File: src/rtl/seg7_pkg.sv
// ============================================================================
// Module      : seg7_pkg
// Description : Digit indices and common-anode hex font for the 7-seg scanner.
// Revision    : 1.0 - initial release
// ============================================================================
`default_nettype none

package seg7_pkg;

  localparam logic [1:0] DIG0 = 2'd0;
  localparam logic [1:0] DIG1 = 2'd1;
  localparam logic [1:0] DIG2 = 2'd2;
  localparam logic [1:0] DIG3 = 2'd3;

  // Active-low segments, bit 0 = CA ... bit 6 = CG
  localparam logic [6:0] SEG_0 = 7'b1000000;
  localparam logic [6:0] SEG_1 = 7'b1111001;
  localparam logic [6:0] SEG_2 = 7'b0100100;
  localparam logic [6:0] SEG_3 = 7'b0110000;
  localparam logic [6:0] SEG_4 = 7'b0011001;
  localparam logic [6:0] SEG_5 = 7'b0010010;
  localparam logic [6:0] SEG_6 = 7'b0000010;
  localparam logic [6:0] SEG_7 = 7'b1111000;
  localparam logic [6:0] SEG_8 = 7'b0000000;
  localparam logic [6:0] SEG_9 = 7'b0010000;
  localparam logic [6:0] SEG_A = 7'b0001000;
  localparam logic [6:0] SEG_B = 7'b0000011;
  localparam logic [6:0] SEG_C = 7'b1000110;
  localparam logic [6:0] SEG_D = 7'b0100001;
  localparam logic [6:0] SEG_E = 7'b0000110;
  localparam logic [6:0] SEG_F = 7'b0001110;

  function automatic logic [6:0] hex_to_seg(input logic [3:0] nib);
    case (nib)
      4'h0:    hex_to_seg = SEG_0;
      4'h1:    hex_to_seg = SEG_1;
      4'h2:    hex_to_seg = SEG_2;
      4'h3:    hex_to_seg = SEG_3;
      4'h4:    hex_to_seg = SEG_4;
      4'h5:    hex_to_seg = SEG_5;
      4'h6:    hex_to_seg = SEG_6;
      4'h7:    hex_to_seg = SEG_7;
      4'h8:    hex_to_seg = SEG_8;
      4'h9:    hex_to_seg = SEG_9;
      4'hA:    hex_to_seg = SEG_A;
      4'hB:    hex_to_seg = SEG_B;
      4'hC:    hex_to_seg = SEG_C;
      4'hD:    hex_to_seg = SEG_D;
      4'hE:    hex_to_seg = SEG_E;
      default: hex_to_seg = SEG_F;
    endcase
  endfunction

endpackage

`default_nettype wire

File: src/rtl/seg7_hex_decoder.sv
// ============================================================================
// Module      : seg7_hex_decoder
// Description : Combinational nibble to active-low segment pattern.
// Revision    : 1.0 - initial release
// ============================================================================
`default_nettype none

module seg7_hex_decoder
  import seg7_pkg::*;
(
  input  logic [3:0] i_nibble,
  output logic [6:0] o_seg
);

  assign o_seg = hex_to_seg(i_nibble);

endmodule

`default_nettype wire

File: src/rtl/seg7_scan_ctrl.sv
// ============================================================================
// Module      : seg7_scan_ctrl
// Description : 4-digit 7-seg scanner with shadow/live registers that commit
//               only at frame wrap.
// Revision    : 1.0 - initial release
// ============================================================================
`default_nettype none

module seg7_scan_ctrl
  import seg7_pkg::*;
#(
  parameter int DWELL = 65536
) (
  input  logic        clk,
  input  logic        reset,
  input  logic        load,
  input  logic [15:0] value,
  input  logic [3:0]  dp_mask,
  input  logic [3:0]  blank_mask,
  output logic [3:0]  an,
  output logic [6:0]  seg,
  output logic        dp,
  output logic        pending,
  output logic        frame_done,
  output logic        committed
);

  localparam int CW = (DWELL > 2) ? $clog2(DWELL) : 1;

  logic [CW-1:0] r_cnt;
  logic [1:0]    r_dig;
  logic [15:0]   r_sh_val, r_lv_val;
  logic [3:0]    r_sh_dp, r_lv_dp;
  logic [3:0]    r_sh_blank, r_lv_blank;
  logic          r_pending, r_frame_done, r_committed;

  logic w_adv, w_wrap;
  logic [3:0] w_nibble;

  assign w_adv  = (r_cnt == CW'(DWELL - 1));
  assign w_wrap = w_adv && (r_dig == DIG0);

  always_ff @(posedge clk) begin
    if (reset) begin
      r_cnt        <= '0;
      r_dig        <= DIG3;
      r_sh_val     <= '0;
      r_sh_dp      <= '0;
      r_sh_blank   <= '0;
      r_lv_val     <= '0;
      r_lv_dp      <= '0;
      r_lv_blank   <= '0;
      r_pending    <= 1'b0;
      r_frame_done <= 1'b0;
      r_committed  <= 1'b0;
    end else begin
      r_cnt        <= w_adv ? '0 : r_cnt + 1'b1;
      r_frame_done <= w_wrap;
      r_committed  <= w_wrap && r_pending;
      if (w_adv)
        r_dig <= r_dig - 2'd1;
      // Live takes the pre-edge shadow, so a colliding load lands next frame
      if (w_wrap && r_pending) begin
        r_lv_val   <= r_sh_val;
        r_lv_dp    <= r_sh_dp;
        r_lv_blank <= r_sh_blank;
      end
      if (load) begin
        r_sh_val   <= value;
        r_sh_dp    <= dp_mask;
        r_sh_blank <= blank_mask;
        r_pending  <= 1'b1;
      end else if (w_wrap) begin
        r_pending  <= 1'b0;
      end
    end
  end

  assign w_nibble = r_lv_val[{r_dig, 2'b00} +: 4];

  seg7_hex_decoder u_dec (
    .i_nibble (w_nibble),
    .o_seg    (seg)
  );

  assign an         = r_lv_blank[r_dig] ? 4'b1111 : ~(4'b0001 << r_dig);
  assign dp         = ~r_lv_dp[r_dig];
  assign pending    = r_pending;
  assign frame_done = r_frame_done;
  assign committed  = r_committed;

endmodule

`default_nettype wire

File: config.mk
export PLATFORM = asap7
export DESIGN_NAME = seg7_scan_ctrl
export DESIGN_NICKNAME = d
export VERILOG_FILES = /design/src/rtl/seg7_pkg.sv /design/src/rtl/seg7_hex_decoder.sv /design/src/rtl/seg7_scan_ctrl.sv
export SDC_FILE = /design/constraint.sdc
export NUM_CORES = 1
export LEC_CHECK = 0
export BUFFER_PORTS_ARGS = -buffer_cell BUFx4_ASAP7_75t_R
export CAP_MARGIN = 20
export CORE_AREA = 1 1 11.3 9.5
export CORNER = BC
export DETAILED_ROUTE_END_ITERATION = 12
export DIE_AREA = 0 0 12.3 10.5
export GPL_TIMING_DRIVEN = 0
export PLACE_DENSITY = 0.77
export SYNTH_ARGS = -nofsm -noshare
export SYNTH_HDL_FRONTEND = slang
export SYNTH_SLANG_ARGS = --single-unit
File: constraint.sdc
# times in ps, capacitances in fF
create_clock -name clk -period 490 [get_ports clk]
set_input_delay 73.5 -clock clk [delete_from_list [all_inputs] [get_ports clk]]
set_output_delay 73.5 -clock clk [all_outputs]
set_load 1 [all_outputs]
==> results of run 1 <==
==> synth_stat cells <==
cell type | count | area share, %
NOR3x1 | 1 | 0.35
AO221x1 | 1 | 0.32
INVx1 | 43 | 4.1
AO21x1 | 8 | 1.5
AOI21x1 | 1 | 0.26
BUFx3 | 2 | 0.39
BUFx2 | 19 | 3.1
OR4x1 | 5 | 1.1
AND3x1 | 18 | 3.5
NOR2x1 | 5 | 0.96
OR5x1 | 2 | 0.51
OR2x2 | 8 | 1.5
XOR2x2 | 4 | 1.4
DFFHQNx1 | 69 | 44
BUFx6f | 3 | 0.96
OA21x2 | 1 | 0.23
OR3x1 | 10 | 1.9
AND4x1 | 7 | 1.6
AND2x2 | 12 | 2.3
MAJx2 | 1 | 0.29
NAND2x1 | 65 | 13
OAI21x1 | 4 | 1.0
XNOR2x2 | 2 | 0.71
OA211x2 | 56 | 14
AO211x2 | 1 | 0.51
==> final timing paths <==
| check | from | end | slack, ps | depth (start not counted) |
|---|---|---|---|---|
| setup reg to reg | r_cnt[0] | r_lv_dp[0] | 240 | 7 |
| hold reg to reg | pending | pending | 46 | 2 |
| hold / removal | reset | pending | 38 | 2 |
| setup / recovery | r_dig[0] | seg[1] | 149 | 9 |
==> power breakdown <==
group	internal [uW]	switching (uW)	total [uW]	leakage, uW
sequential	217	4.95	222	0.0112
combinational	17.5	11.9	29.4	0.0237
clock	90.1	80.0	170	0.00161
==> through the flow <==
| step | hold WS, ps | cell area, sq um | setup WS, ps |
|---|---|---|---|
| global placement | 45.1 | 51.3 | 203 |
| finish | 37.6 | 53.3 | 149 |
| global route | 35.0 | 53.3 | 140 |
| detailed placement | 45.1 | 51.3 | 202 |
| CTS | 36.3 | 53.3 | 148 |
| floorplan | 43.7 | 45.3 | 228 |
==> layer usage <==
| layer | vias up | GRT usage (%) | routed length [microns] | part of all wire [%] |
|---|---|---|---|---|
| M3 | 107 | 12.4 | 315 | 44 |
| M5 | 0 | 2.01 | 16 | 2.3 |
| M4 | 21 | 3.30 | 53 | 7.5 |
| M1 | 1275 | - | - | - |
| M7 | - | 0 | 0 | 0 |
| M2 | 1568 | 16.5 | 325 | 46 |
| M6 | 0 | 0 | 0 | 0 |
==> sequential cells by signal, indices dropped and copies added, names as in the netlist, 2 cells and up <==
register,flops
r_sh_dp,4
r_cnt,16
r_lv_blank,4
r_lv_dp,4
r_dig,2
r_lv_val,16
r_sh_val,16
r_sh_blank,4
==> kinds of logic (layout without fill, tap and decap cells) <==
family	after synthesis	count (layout)	synth area share, %
adder cells (fa/ha/maj)	1	1	0.289
buffers and inverters	67	124	8.56
flip-flops	69	69	44.4
AND/OR/NAND/NOR	133	133	26.3
AO/OA/AOI/OAI	72	72	18.3
XOR/XNOR	6	6	2.12
==> cell usage in the layout, fill, tap and decap left out, drive strengths merged <==
| master | count |
|---|---|
| BUF | 79 |
| DFFHQN | 69 |
| NAND2 | 65 |
| OA211 | 56 |
| INV | 45 |
| AND3 | 18 |
| AND2 | 12 |
| OR3 | 10 |
| OR2 | 8 |
| AO21 | 8 |
| AND4 | 7 |
| NOR2 | 5 |
| OR4 | 5 |
| OAI21 | 4 |
| XOR2 | 4 |
| XNOR2 | 2 |
| OR5 | 2 |
| MAJ | 1 |
| AO221 | 1 |
| AO211 | 1 |
| OA21 | 1 |
| NOR3 | 1 |
| AOI21 | 1 |
==> area by class of cell <==
cell class | count | area, sq um
flip-flops and latches | 69 | 20.1
multi-input cells | 212 | 21.3
well taps | 62 | 1.81
repair buffers | 41 | 4.18
inverters | 43 | 1.88
clock buffers | 14 | 1.75
fillers | 455 | 32.6
clock inverters | 2 | 0.219
plain buffers | 24 | 2.00
==> metrics.yaml, run 1 <==
outcome: "completed"
h-tree-depth: 3
cts_buffers: 9
ys_seq_area_share_pct: 44.4
synth-warning-count: 1
max_clock_freq_ghz: 2.93
drtIter0Drc: 84
cts_tree: "done"
min_period_ps: 341
place_inst: 451
syn_inst: 348
grt.overflow.total: 0
grt_pass1_vias: 2726
slew_headroom_pct: 87.2
setup_tns_ps: 0
rsz0062_at_grt: "no"
synthesis.nets: 375
initial_utilization_pct: 52.8
portBuffers: 41
finalHoldViolations: 0
setup_viol: 0
maxSlewViolCount: 0
irDropWorstVdd_mv: 3.23
vias: 2971
clock_path_buffers: 2
crit_arrival_ps: 268
skew_ps: 4.91
clkTransAtPathRegs_ps: 25
crit_chain: "BUFx2 -> BUFx2 -> NAND2x1 -> OA211x2 -> OR2x2 -> BUFx2 -> AND3x1 -> OR4x1 -> BUFx4"
worst_path_max_delay_cell: "DFFHQNx1"
drt-wirelength-per-cell_microns: 1.52
grt_start_max_net_pins: 13
finalCritPeriodShare_pct: 69.6
cts_sinks: 69
tightest_slew_ps: 41.1
antennaDiodeCount: 0
avgSynthCellArea_sq_um: 0.130
holdBufCountCts: 0
end_kind: "output pin"
ys_ff_latch: 69
coreArea_sq_um: 85.9
drive_gt1_share_pct: 41.0
required_ps: 417
dieArea_sq_um: 129
utilization_pct: 62.1
netlist-cell-type-count: 25
die_y_microns: 10.5
detail-route-antenna-nets: 0
slowest_delay_ps: 38
path_class: "flip-flop to output pin"
first_pass_iters: 4
grt_first_pass_wirelength_microns: 1180
ctsRootBufferMaster: "BUFx2"
cts-resized-gates: 0
finalWeightedCongestion: 0.533
post-cts-setup-buffers: 0
vias_per_cell: 6.36
cap_violations: 0
p_leak_uw: 0.0365
syn2layout_area_growth_pct: 17.6
syn_area_sq_um: 45.3
ioPinCount: 42
core.rowCount: 31
grtUsageTotal_pct: 6.96
layout.nets: 427
crit_family: "buffers and inverters"
clock_latency_ps: 47
path_buf_inv: 4
critPathMaxFanout: 10
hold_path.class: "input pin to flip-flop"
crit_path_start_kind: "flip-flop"
layoutNonFillerInstCount: 467
die_w_microns: 12.3
drc: 0
dp_hpwl_microns: 535
wirelength_microns: 710
cpMostUsedCell: "BUFx2"
power_density_mw_per_mm2: 7910
power_uw: 422
(Power assumes the default switching activity.)
==> inputs of run 2 (changes only) <==
--- a/config.mk
+++ b/config.mk
@@ -7,12 +7,12 @@
 export LEC_CHECK = 0
 export BUFFER_PORTS_ARGS = -buffer_cell BUFx4_ASAP7_75t_R
 export CAP_MARGIN = 20
-export CORE_AREA = 1 1 11.3 9.5
+export CORE_AREA = 1 1 11.5 9.6
 export CORNER = BC
 export DETAILED_ROUTE_END_ITERATION = 12
-export DIE_AREA = 0 0 12.3 10.5
+export DIE_AREA = 0 0 12.5 10.6
 export GPL_TIMING_DRIVEN = 0
-export PLACE_DENSITY = 0.77
+export PLACE_DENSITY = 0.78
 export SYNTH_ARGS = -nofsm -noshare
 export SYNTH_HDL_FRONTEND = slang
 export SYNTH_SLANG_ARGS = --single-unit
==> constraint.sdc (replaced) <==
# times in ps, capacitances in fF
create_clock -name clk -period 297 [get_ports clk]
set_input_delay 44.55 -clock clk [delete_from_list [all_inputs] [get_ports clk]]
set_output_delay 44.55 -clock clk [all_outputs]
set_load 1 [all_outputs]
==> run 2 against run 1 <==
Compared with the run above: final cell count fell by 0.64%; via count rose by 0.40%; combinational power rose by 65%; sequential power rose by 65%; sequential cell count did not move; clock skew fell by 0.77 ps; clock-buffer cell count fell by 1; core utilization fell by 1.2 points; register-to-register slack got worse by 190 ps; critical path depth fell by 1; critical endpoint unchanged; highest routed layer unchanged.
==> metrics.yaml, run 2 (synthesized netlist as in run 1, its figures left out) <==
post-cts-setup-buffers: 0  # unchanged
first_pass_iters: 4  # unchanged
grt_first_pass_wirelength_microns: 1230  # +3.6%
final_common_cell: "DFFHQNx1"
p_leak_uw: 0.0364  # -0.23%
clock_latency_ps: 46  # about the same
reg2reg_depth: 7  # unchanged
cts_buffers: 9  # unchanged
syn2layout_area_growth_pct: 17.0
end_kind: "output pin"
final_cell_mix: "69 x DFFHQNx1, 65 x NAND2x1, 56 x OA211x2, 43 x INVx1, 41 x BUFx4"
h-tree-depth: 3  # unchanged
rsz0062_at_grt: "no"
clock_path_buffers: 2  # unchanged
die_y_microns: 10.6  # +0.95%
vias_per_cell: 6.43  # +1.1%
finalHoldViolations: 0  # unchanged
path_class: "flip-flop to output pin"
reg2reg_slack_ps: 48  # -192 ps
grt.overflow.total: 0  # unchanged
crit_path_start_kind: "flip-flop"
largestRegisters: "r_cnt (16), r_lv_val (16), r_sh_val (16)"
drtIter0Drc: 75  # -11%
cts_tree: "done"
hp-start: "reset"
power_density_mw_per_mm2: 12700  # +60%
wirelength_microns: 701  # -1.3%
max_clock_freq_ghz: 3.49
layout.nets: 424  # -0.70%
irDropWorstVdd_mv: 4.15  # +28%
outcome: "completed"
min_period_ps: 287
skew_ps: 4.15  # -0.766 ps
required_ps: 252  # -164 ps
setup_tns_ps: 0  # unchanged
setup_viol: 0  # unchanged
r2r-start: "r_cnt[0]"
clkTransAtPathRegs_ps: 26  # +2 ps
drive_gt1_share_pct: 40.5  # -0.44 points
ctsRootBufferMaster: "BUFx2"
core.rowCount: 31  # unchanged
antennaDiodeCount: 0  # unchanged
finalCritPeriodShare_pct: 96.5
critPathMaxFanout: 10  # unchanged
cts_sinks: 69  # unchanged
ioPinCount: 42  # unchanged
coreArea_sq_um: 87.2  # +1.6%
dp_hpwl_microns: 537  # +0.28%
cts-resized-gates: 4  # +4
cap_violations: 0  # unchanged
tightest_slew_ps: 40.6  # -0.565 ps
detail-route-antenna-nets: 0  # unchanged
holdBufCountCts: 0  # unchanged
hold_depth: 2  # unchanged
finalWeightedCongestion: 0.527  # -1.1%
dieArea_sq_um: 133  # +2.6%
grt_pass1_vias: 2822  # +3.5%
pre_cts_ws_ps: 38.7  # -163 ps
drt-wirelength-per-cell_microns: 1.51  # -0.63%
vias: 2983  # +0.40%
grt_start_max_net_pins: 13  # unchanged
hold_path.class: "input pin to flip-flop"
die_w_microns: 12.5  # +1.6%
maxSlewViolCount: 0  # unchanged
r2r_end: "r_lv_blank[1]"
fillers: 452  # -0.66%
power_uw: 672  # +59%
portBuffers: 41  # unchanged
initial_utilization_pct: 52.0  # -0.82 points
crit_arrival_ps: 242  # -26 ps
whs_endpoint: "pending"
grtUsageTotal_pct: 7.03  # +0.075 points
final.setup.worst_slack_ps: 10.4  # -138 ps
drc: 0  # unchanged
slew_headroom_pct: 87.3  # +0.18 points
run 2: changes by cell type in the layout (fill, tap and decap cells not counted):
cell	previous run	this run
BUFx6f	3	5
INVx3	0	1
BUFx12	2	1
BUFx2	29	24
run 2: final cells by class:
class                           instances  area, sq um  area share, %
Clock inverter                          3        0.292          0.550
Timing Repair Buffer                   41         4.18           7.89
Multi-Input combinational cell        212         21.3           40.2
Clock buffer                           13         1.47           2.78
Sequential cell                        69         20.1           37.9
Inverter                               43         1.88           3.54
Buffer                                 21         1.97           3.71
Tap cell                               62         1.81           3.41
run 2: metal layers:
metal | vias to the layer above | GRT usage (%) | wire [microns]
M1 | 1269 | - | -
M2 | 1568 | 16.6 | 308
M3 | 125 | 12.9 | 319
M4 | 21 | 3.17 | 57
M5 | 0 | 1.85 | 15
M6 | 0 | 0 | 0
M7 | - | 0 | 0
run 2: where the power goes:
group	switching (uW)	internal, uW
Combinational	19.5	28.9
Sequential	7.99	358
Clock	133	124
Total	161	511
run 2: how the worst max path moves through the flow:
stage	start	endpoint	cells after the start	slack (ps)
2_1_floorplan	r_cnt[0]	r_lv_blank[1]	7	61
3_3_place_gp	r_dig[0]	seg[1]	9	39
3_5_place_dp	r_dig[0]	seg[3]	8	39
4_1_cts	r_dig[0]	seg[1]	8	2
5_1_grt	r_dig[0]	seg[1]	8	0.3
6_report	r_dig[0]	seg[1]	8	10
run 2: stage by stage:
| step | instances | util (%) | instance area (sq um) | hold WS [ps] |
|---|---|---|---|---|
| global route | 464 | 60.8 | 53.1 | 5.51 |
| floorplan | 348 | - | 45.3 | 39.3 |
| detailed placement | 451 | 58.8 | 51.3 | 45.3 |
| global placement | 451 | 58.8 | 51.3 | 45.1 |
| CTS | 466 | 60.9 | 53.1 | 6.85 |
| finish | 464 | 60.8 | 53.1 | 7.98 |
run 2: worst max-delay path, stage by stage (launching register included):
cell	delay (ps)
DFFHQNx1	42
BUFx6f	17
BUFx4f	18
NAND2x1	6
OA211x2	28
OR2x2	24
AND3x1	16
OR4x1	26
BUFx4	19
==> inputs of run 3 (changes only) <==
--- a/config.mk
+++ b/config.mk
@@ -5,14 +5,15 @@
 export SDC_FILE = /design/constraint.sdc
 export NUM_CORES = 1
 export LEC_CHECK = 0
+export ABC_AREA = 1
 export BUFFER_PORTS_ARGS = -buffer_cell BUFx4_ASAP7_75t_R
 export CAP_MARGIN = 20
-export CORE_AREA = 1 1 11.5 9.6
+export CORE_AREA = 1 1 15.2 12.6
 export CORNER = BC
 export DETAILED_ROUTE_END_ITERATION = 12
-export DIE_AREA = 0 0 12.5 10.6
+export DIE_AREA = 0 0 16.2 13.6
 export GPL_TIMING_DRIVEN = 0
-export PLACE_DENSITY = 0.78
+export PLACE_DENSITY = 0.56
 export SYNTH_ARGS = -nofsm -noshare
 export SYNTH_HDL_FRONTEND = slang
 export SYNTH_SLANG_ARGS = --single-unit
==> run 3 against run 2 <==
Compared with the run above: fmax fell by 0.41%; worst setup slack got worse by 1.2 ps; hold slack got worse by 2.6 ps; sequential cell count did not move; sequential share of layout area fell by 7.0 points; critical endpoint is now seg[3].
==> metrics.yaml, run 3 <==
clock_latency_ps: 49  # +3 ps
finalWeightedCongestion: 0.533  # +1.0%
critPathMaxFanout: 9  # -1
clockPowerShare_pct: 41.7  # +3.4 points
h-tree-depth: 3  # unchanged
grtUsageTotal_pct: 5.52  # -1.5 points
grt_start_max_net_pins: 14  # +1
drc: 0  # unchanged
p_comb_share_pct: 10.3  # +3.1 points
synthesis.nets: 457  # +22%
drt-wirelength-per-cell_microns: 1.60  # +5.8%
final_common_cell: "DFFHQNx1"
initial_utilization_pct: 34.5  # -17 points
syn2layout_area_growth_pct: 17.5
setup_viol: 0  # unchanged
ys_ff_latch: 69  # unchanged
synth-warning-count: 1  # unchanged
ys.flop_type: "DFFHQNx1"
cts_tree: "done"
crit_family: "buffers and inverters"
slew_headroom_pct: 76.4  # -11 points
path_buf_inv: 3  # unchanged
dp_hpwl_microns: 719  # +34%
layoutNonFillerInstCount: 576  # +24%
irDropWorstVdd_mv: 3.73  # -10%
clock_path_buffers: 2  # unchanged
slowest_delay_ps: 53  # +11 ps
die_y_microns: 13.6  # +28%
cts_buffers: 9  # unchanged
yosys.area.top_type: "DFFHQNx1"
portBuffers: 40  # -2.4%
synth.most_common_cell: "DFFHQNx1"
crit_cells: 9  # +1
drtIter0Drc: 45  # -40%
finalCritPeriodShare_pct: 96.9  # +0.40 points
reg2reg_depth: 8  # +1
core.rowCount: 42  # +35%
required_ps: 252  # about the same
worst_path_max_delay_cell: "DFFHQNx2"
cp-startpoint: "r_dig[0]"
clkTransAtPathRegs_ps: 18  # -8 ps
syn_area_sq_um: 55.4  # +22%
netlist-cell-type-count: 34  # +36%
max_clock_freq_ghz: 3.48  # -0.41%
end_kind: "output pin"
grt_first_pass_wirelength_microns: 1540  # +26%
dieArea_sq_um: 220  # +66%
cp-endpoint: "seg[3]"
avgSynthCellArea_sq_um: 0.129  # -1.2%
tightest_slew_ps: 75.5  # +35.0 ps
ys_seq_area_share_pct: 36.3  # -8.0 points
crit_chain: "BUFx6f -> NOR2x1 -> OAI21x1 -> NAND2x2 -> BUFx3 -> XNOR2x2 -> OAI21x1 -> NOR2x1 -> BUFx4"
drive_gt1_share_pct: 33.5  # -7.0 points
wirelength_microns: 921  # +31%
synth_top_cell_area_share_pct: 36.3  # -8.0 points
finalHoldViolations: 0  # unchanged
ys_async_sr_fraction_pct: 0  # unchanged
fillers: 801  # +77%
antennaDiodeCount: 0  # unchanged
p_leak_uw: 0.0422  # +16%
coreArea_sq_um: 160  # +84%
largestRegisters: "r_cnt (16), r_lv_val (16), r_sh_val (16)"
power_density_mw_per_mm2: 11600  # -8.4%
setup_tns_ps: 0  # unchanged
hold_path.class: "input pin to flip-flop"
ctsRootBufferMaster: "BUFx4"
first_pass_iters: 3  # -1
outcome: "completed"
path_class: "flip-flop to output pin"
p_int_uw: 567  # +11%
r2r-start: "r_dig[0]"
final_cell_mix: "68 x DFFHQNx1, 65 x INVx1, 50 x OA21x2, 50 x BUFx4, 41 x NOR2x1"
die_w_microns: 16.2  # +30%
cap_violations: 0  # unchanged
layout.nets: 514  # +21%
yosys-top-cells-area: "DFFHQNx1 36%, OA21x2 9.2%, NAND3x1 8.1%"
grt.overflow.total: 0  # unchanged
r2r_end: "r_lv_val[11]"
power.net_switching_uw: 188  # +17%
cts_sinks: 69  # unchanged
detail-route-antenna-nets: 0  # unchanged
reg2reg_slack_ps: 74  # +26 ps
synth_common_cells: "69 x DFFHQNx1, 67 x INVx1, 50 x OA21x2"
maxSlewViolCount: 0  # unchanged
crit_arrival_ps: 243  # about the same
syn_inst: 430  # +24%
crit_path_start_kind: "flip-flop"
ioPinCount: 42  # unchanged
rsz0062_at_grt: "no"
skew_ps: 4.46  # +0.317 ps
place_inst: 554  # +23%
seqPwrFrac_pct: 48.0  # -6.5 points
vias: 3337  # +12%
switching_share_pct: 24.8  # +0.93 points
grt_pass1_vias: 3215  # +14%
min_period_ps: 288  # +1.18 ps
vias_per_cell: 5.79  # -9.9%
## run 3: repair_timing
action,CTS,global route
setup buffers,0,6
pin swaps,0,3
hold buffers,0,0
endpoints found under the setup margin,5,4
hold endpoints to repair,0,0
gates cloned,0,0
resized for setup,6,4
## run 3: metal layers
metal	wire length, microns	up-vias	share of wire, %	GRT usage (%)
M3	401	82	44	9.83
M5	21	0	2.3	1.66
M7	0	-	0	0
M1	-	1490	-	-
M4	60	20	6.5	2.57
M2	438	1745	48	13.0
M6	0	0	0	0
## run 3: worst register-to-register path: cells and delay by family, from the launching register on
kind / cells / stage delay [ps]
buffers and inverters: 4 / 83
AND/OR/NAND/NOR: 2 / 55
flip-flops: 1 / 53
AO/OA/AOI/OAI: 2 / 21
## run 3: logic make-up (layout without fill, tap and decap cells)
family	after synthesis	after routing	synth area share (%)
AND/OR/NAND/NOR	137	137	26.5
AO/OA/AOI/OAI	127	127	25.7
buffers and inverters	94	156	10.6
flip-flops	69	69	36.3
XOR/XNOR	3	3	0.869
## run 3: worst min path at each step
stage / from / end / slack (ps) / cells after the start
floorplan: r_cnt[15] / r_cnt[15] / 37 / 1
global placement: r_cnt[15] / r_cnt[15] / 38 / 1
detailed placement: r_cnt[15] / r_cnt[15] / 38 / 1
CTS: reset / r_lv_val[0] / 4 / 2
global route: reset / r_lv_val[0] / 3 / 2
finish: reset / r_cnt[7] / 5 / 2
## run 3: layout make-up
| class | instances | area [sq um] | share of cell area [%] |
|---|---|---|---|
| Multi-Input combinational cell | 267 | 29.7 | 45.7 |
| Sequential cell | 69 | 20.1 | 31.0 |
| Timing Repair Buffer | 46 | 4.61 | 7.08 |
| Inverter | 72 | 3.32 | 5.11 |
| Buffer | 22 | 2.60 | 3.99 |
| Tap cell | 84 | 2.45 | 3.77 |
| Clock buffer | 12 | 1.82 | 2.80 |
| Clock inverter | 4 | 0.408 | 0.628 |
## run 3: metrics by stage
step / utilization, % / area, sq um / power, uW / hold WS (ps) / worst slack (ps)
after floorplan: - / 55.4 / 435 / 36.7 / 66.9
after global placement: 38.6 / 61.9 / 453 / 37.6 / 34.8
after detailed placement: 38.6 / 61.9 / 453 / 38.0 / 35.4
after CTS: 40.1 / 64.3 / 761 / 3.87 / 1.78
after global routing: 40.5 / 65.1 / 774 / 2.64 / 0.171
final: 40.5 / 65.1 / 755 / 5.41 / 9.27
## run 3: power groups by stage
stage / clock network, uW / registers (uW) / logic, uW
floorplan: 0 / 375 / 59.5
global placement: 0 / 375 / 78.1
detailed placement: 0 / 375 / 78.3
CTS: 320 / 362 / 78.6
global route: 331 / 362 / 81.6
finish: 315 / 362 / 77.8
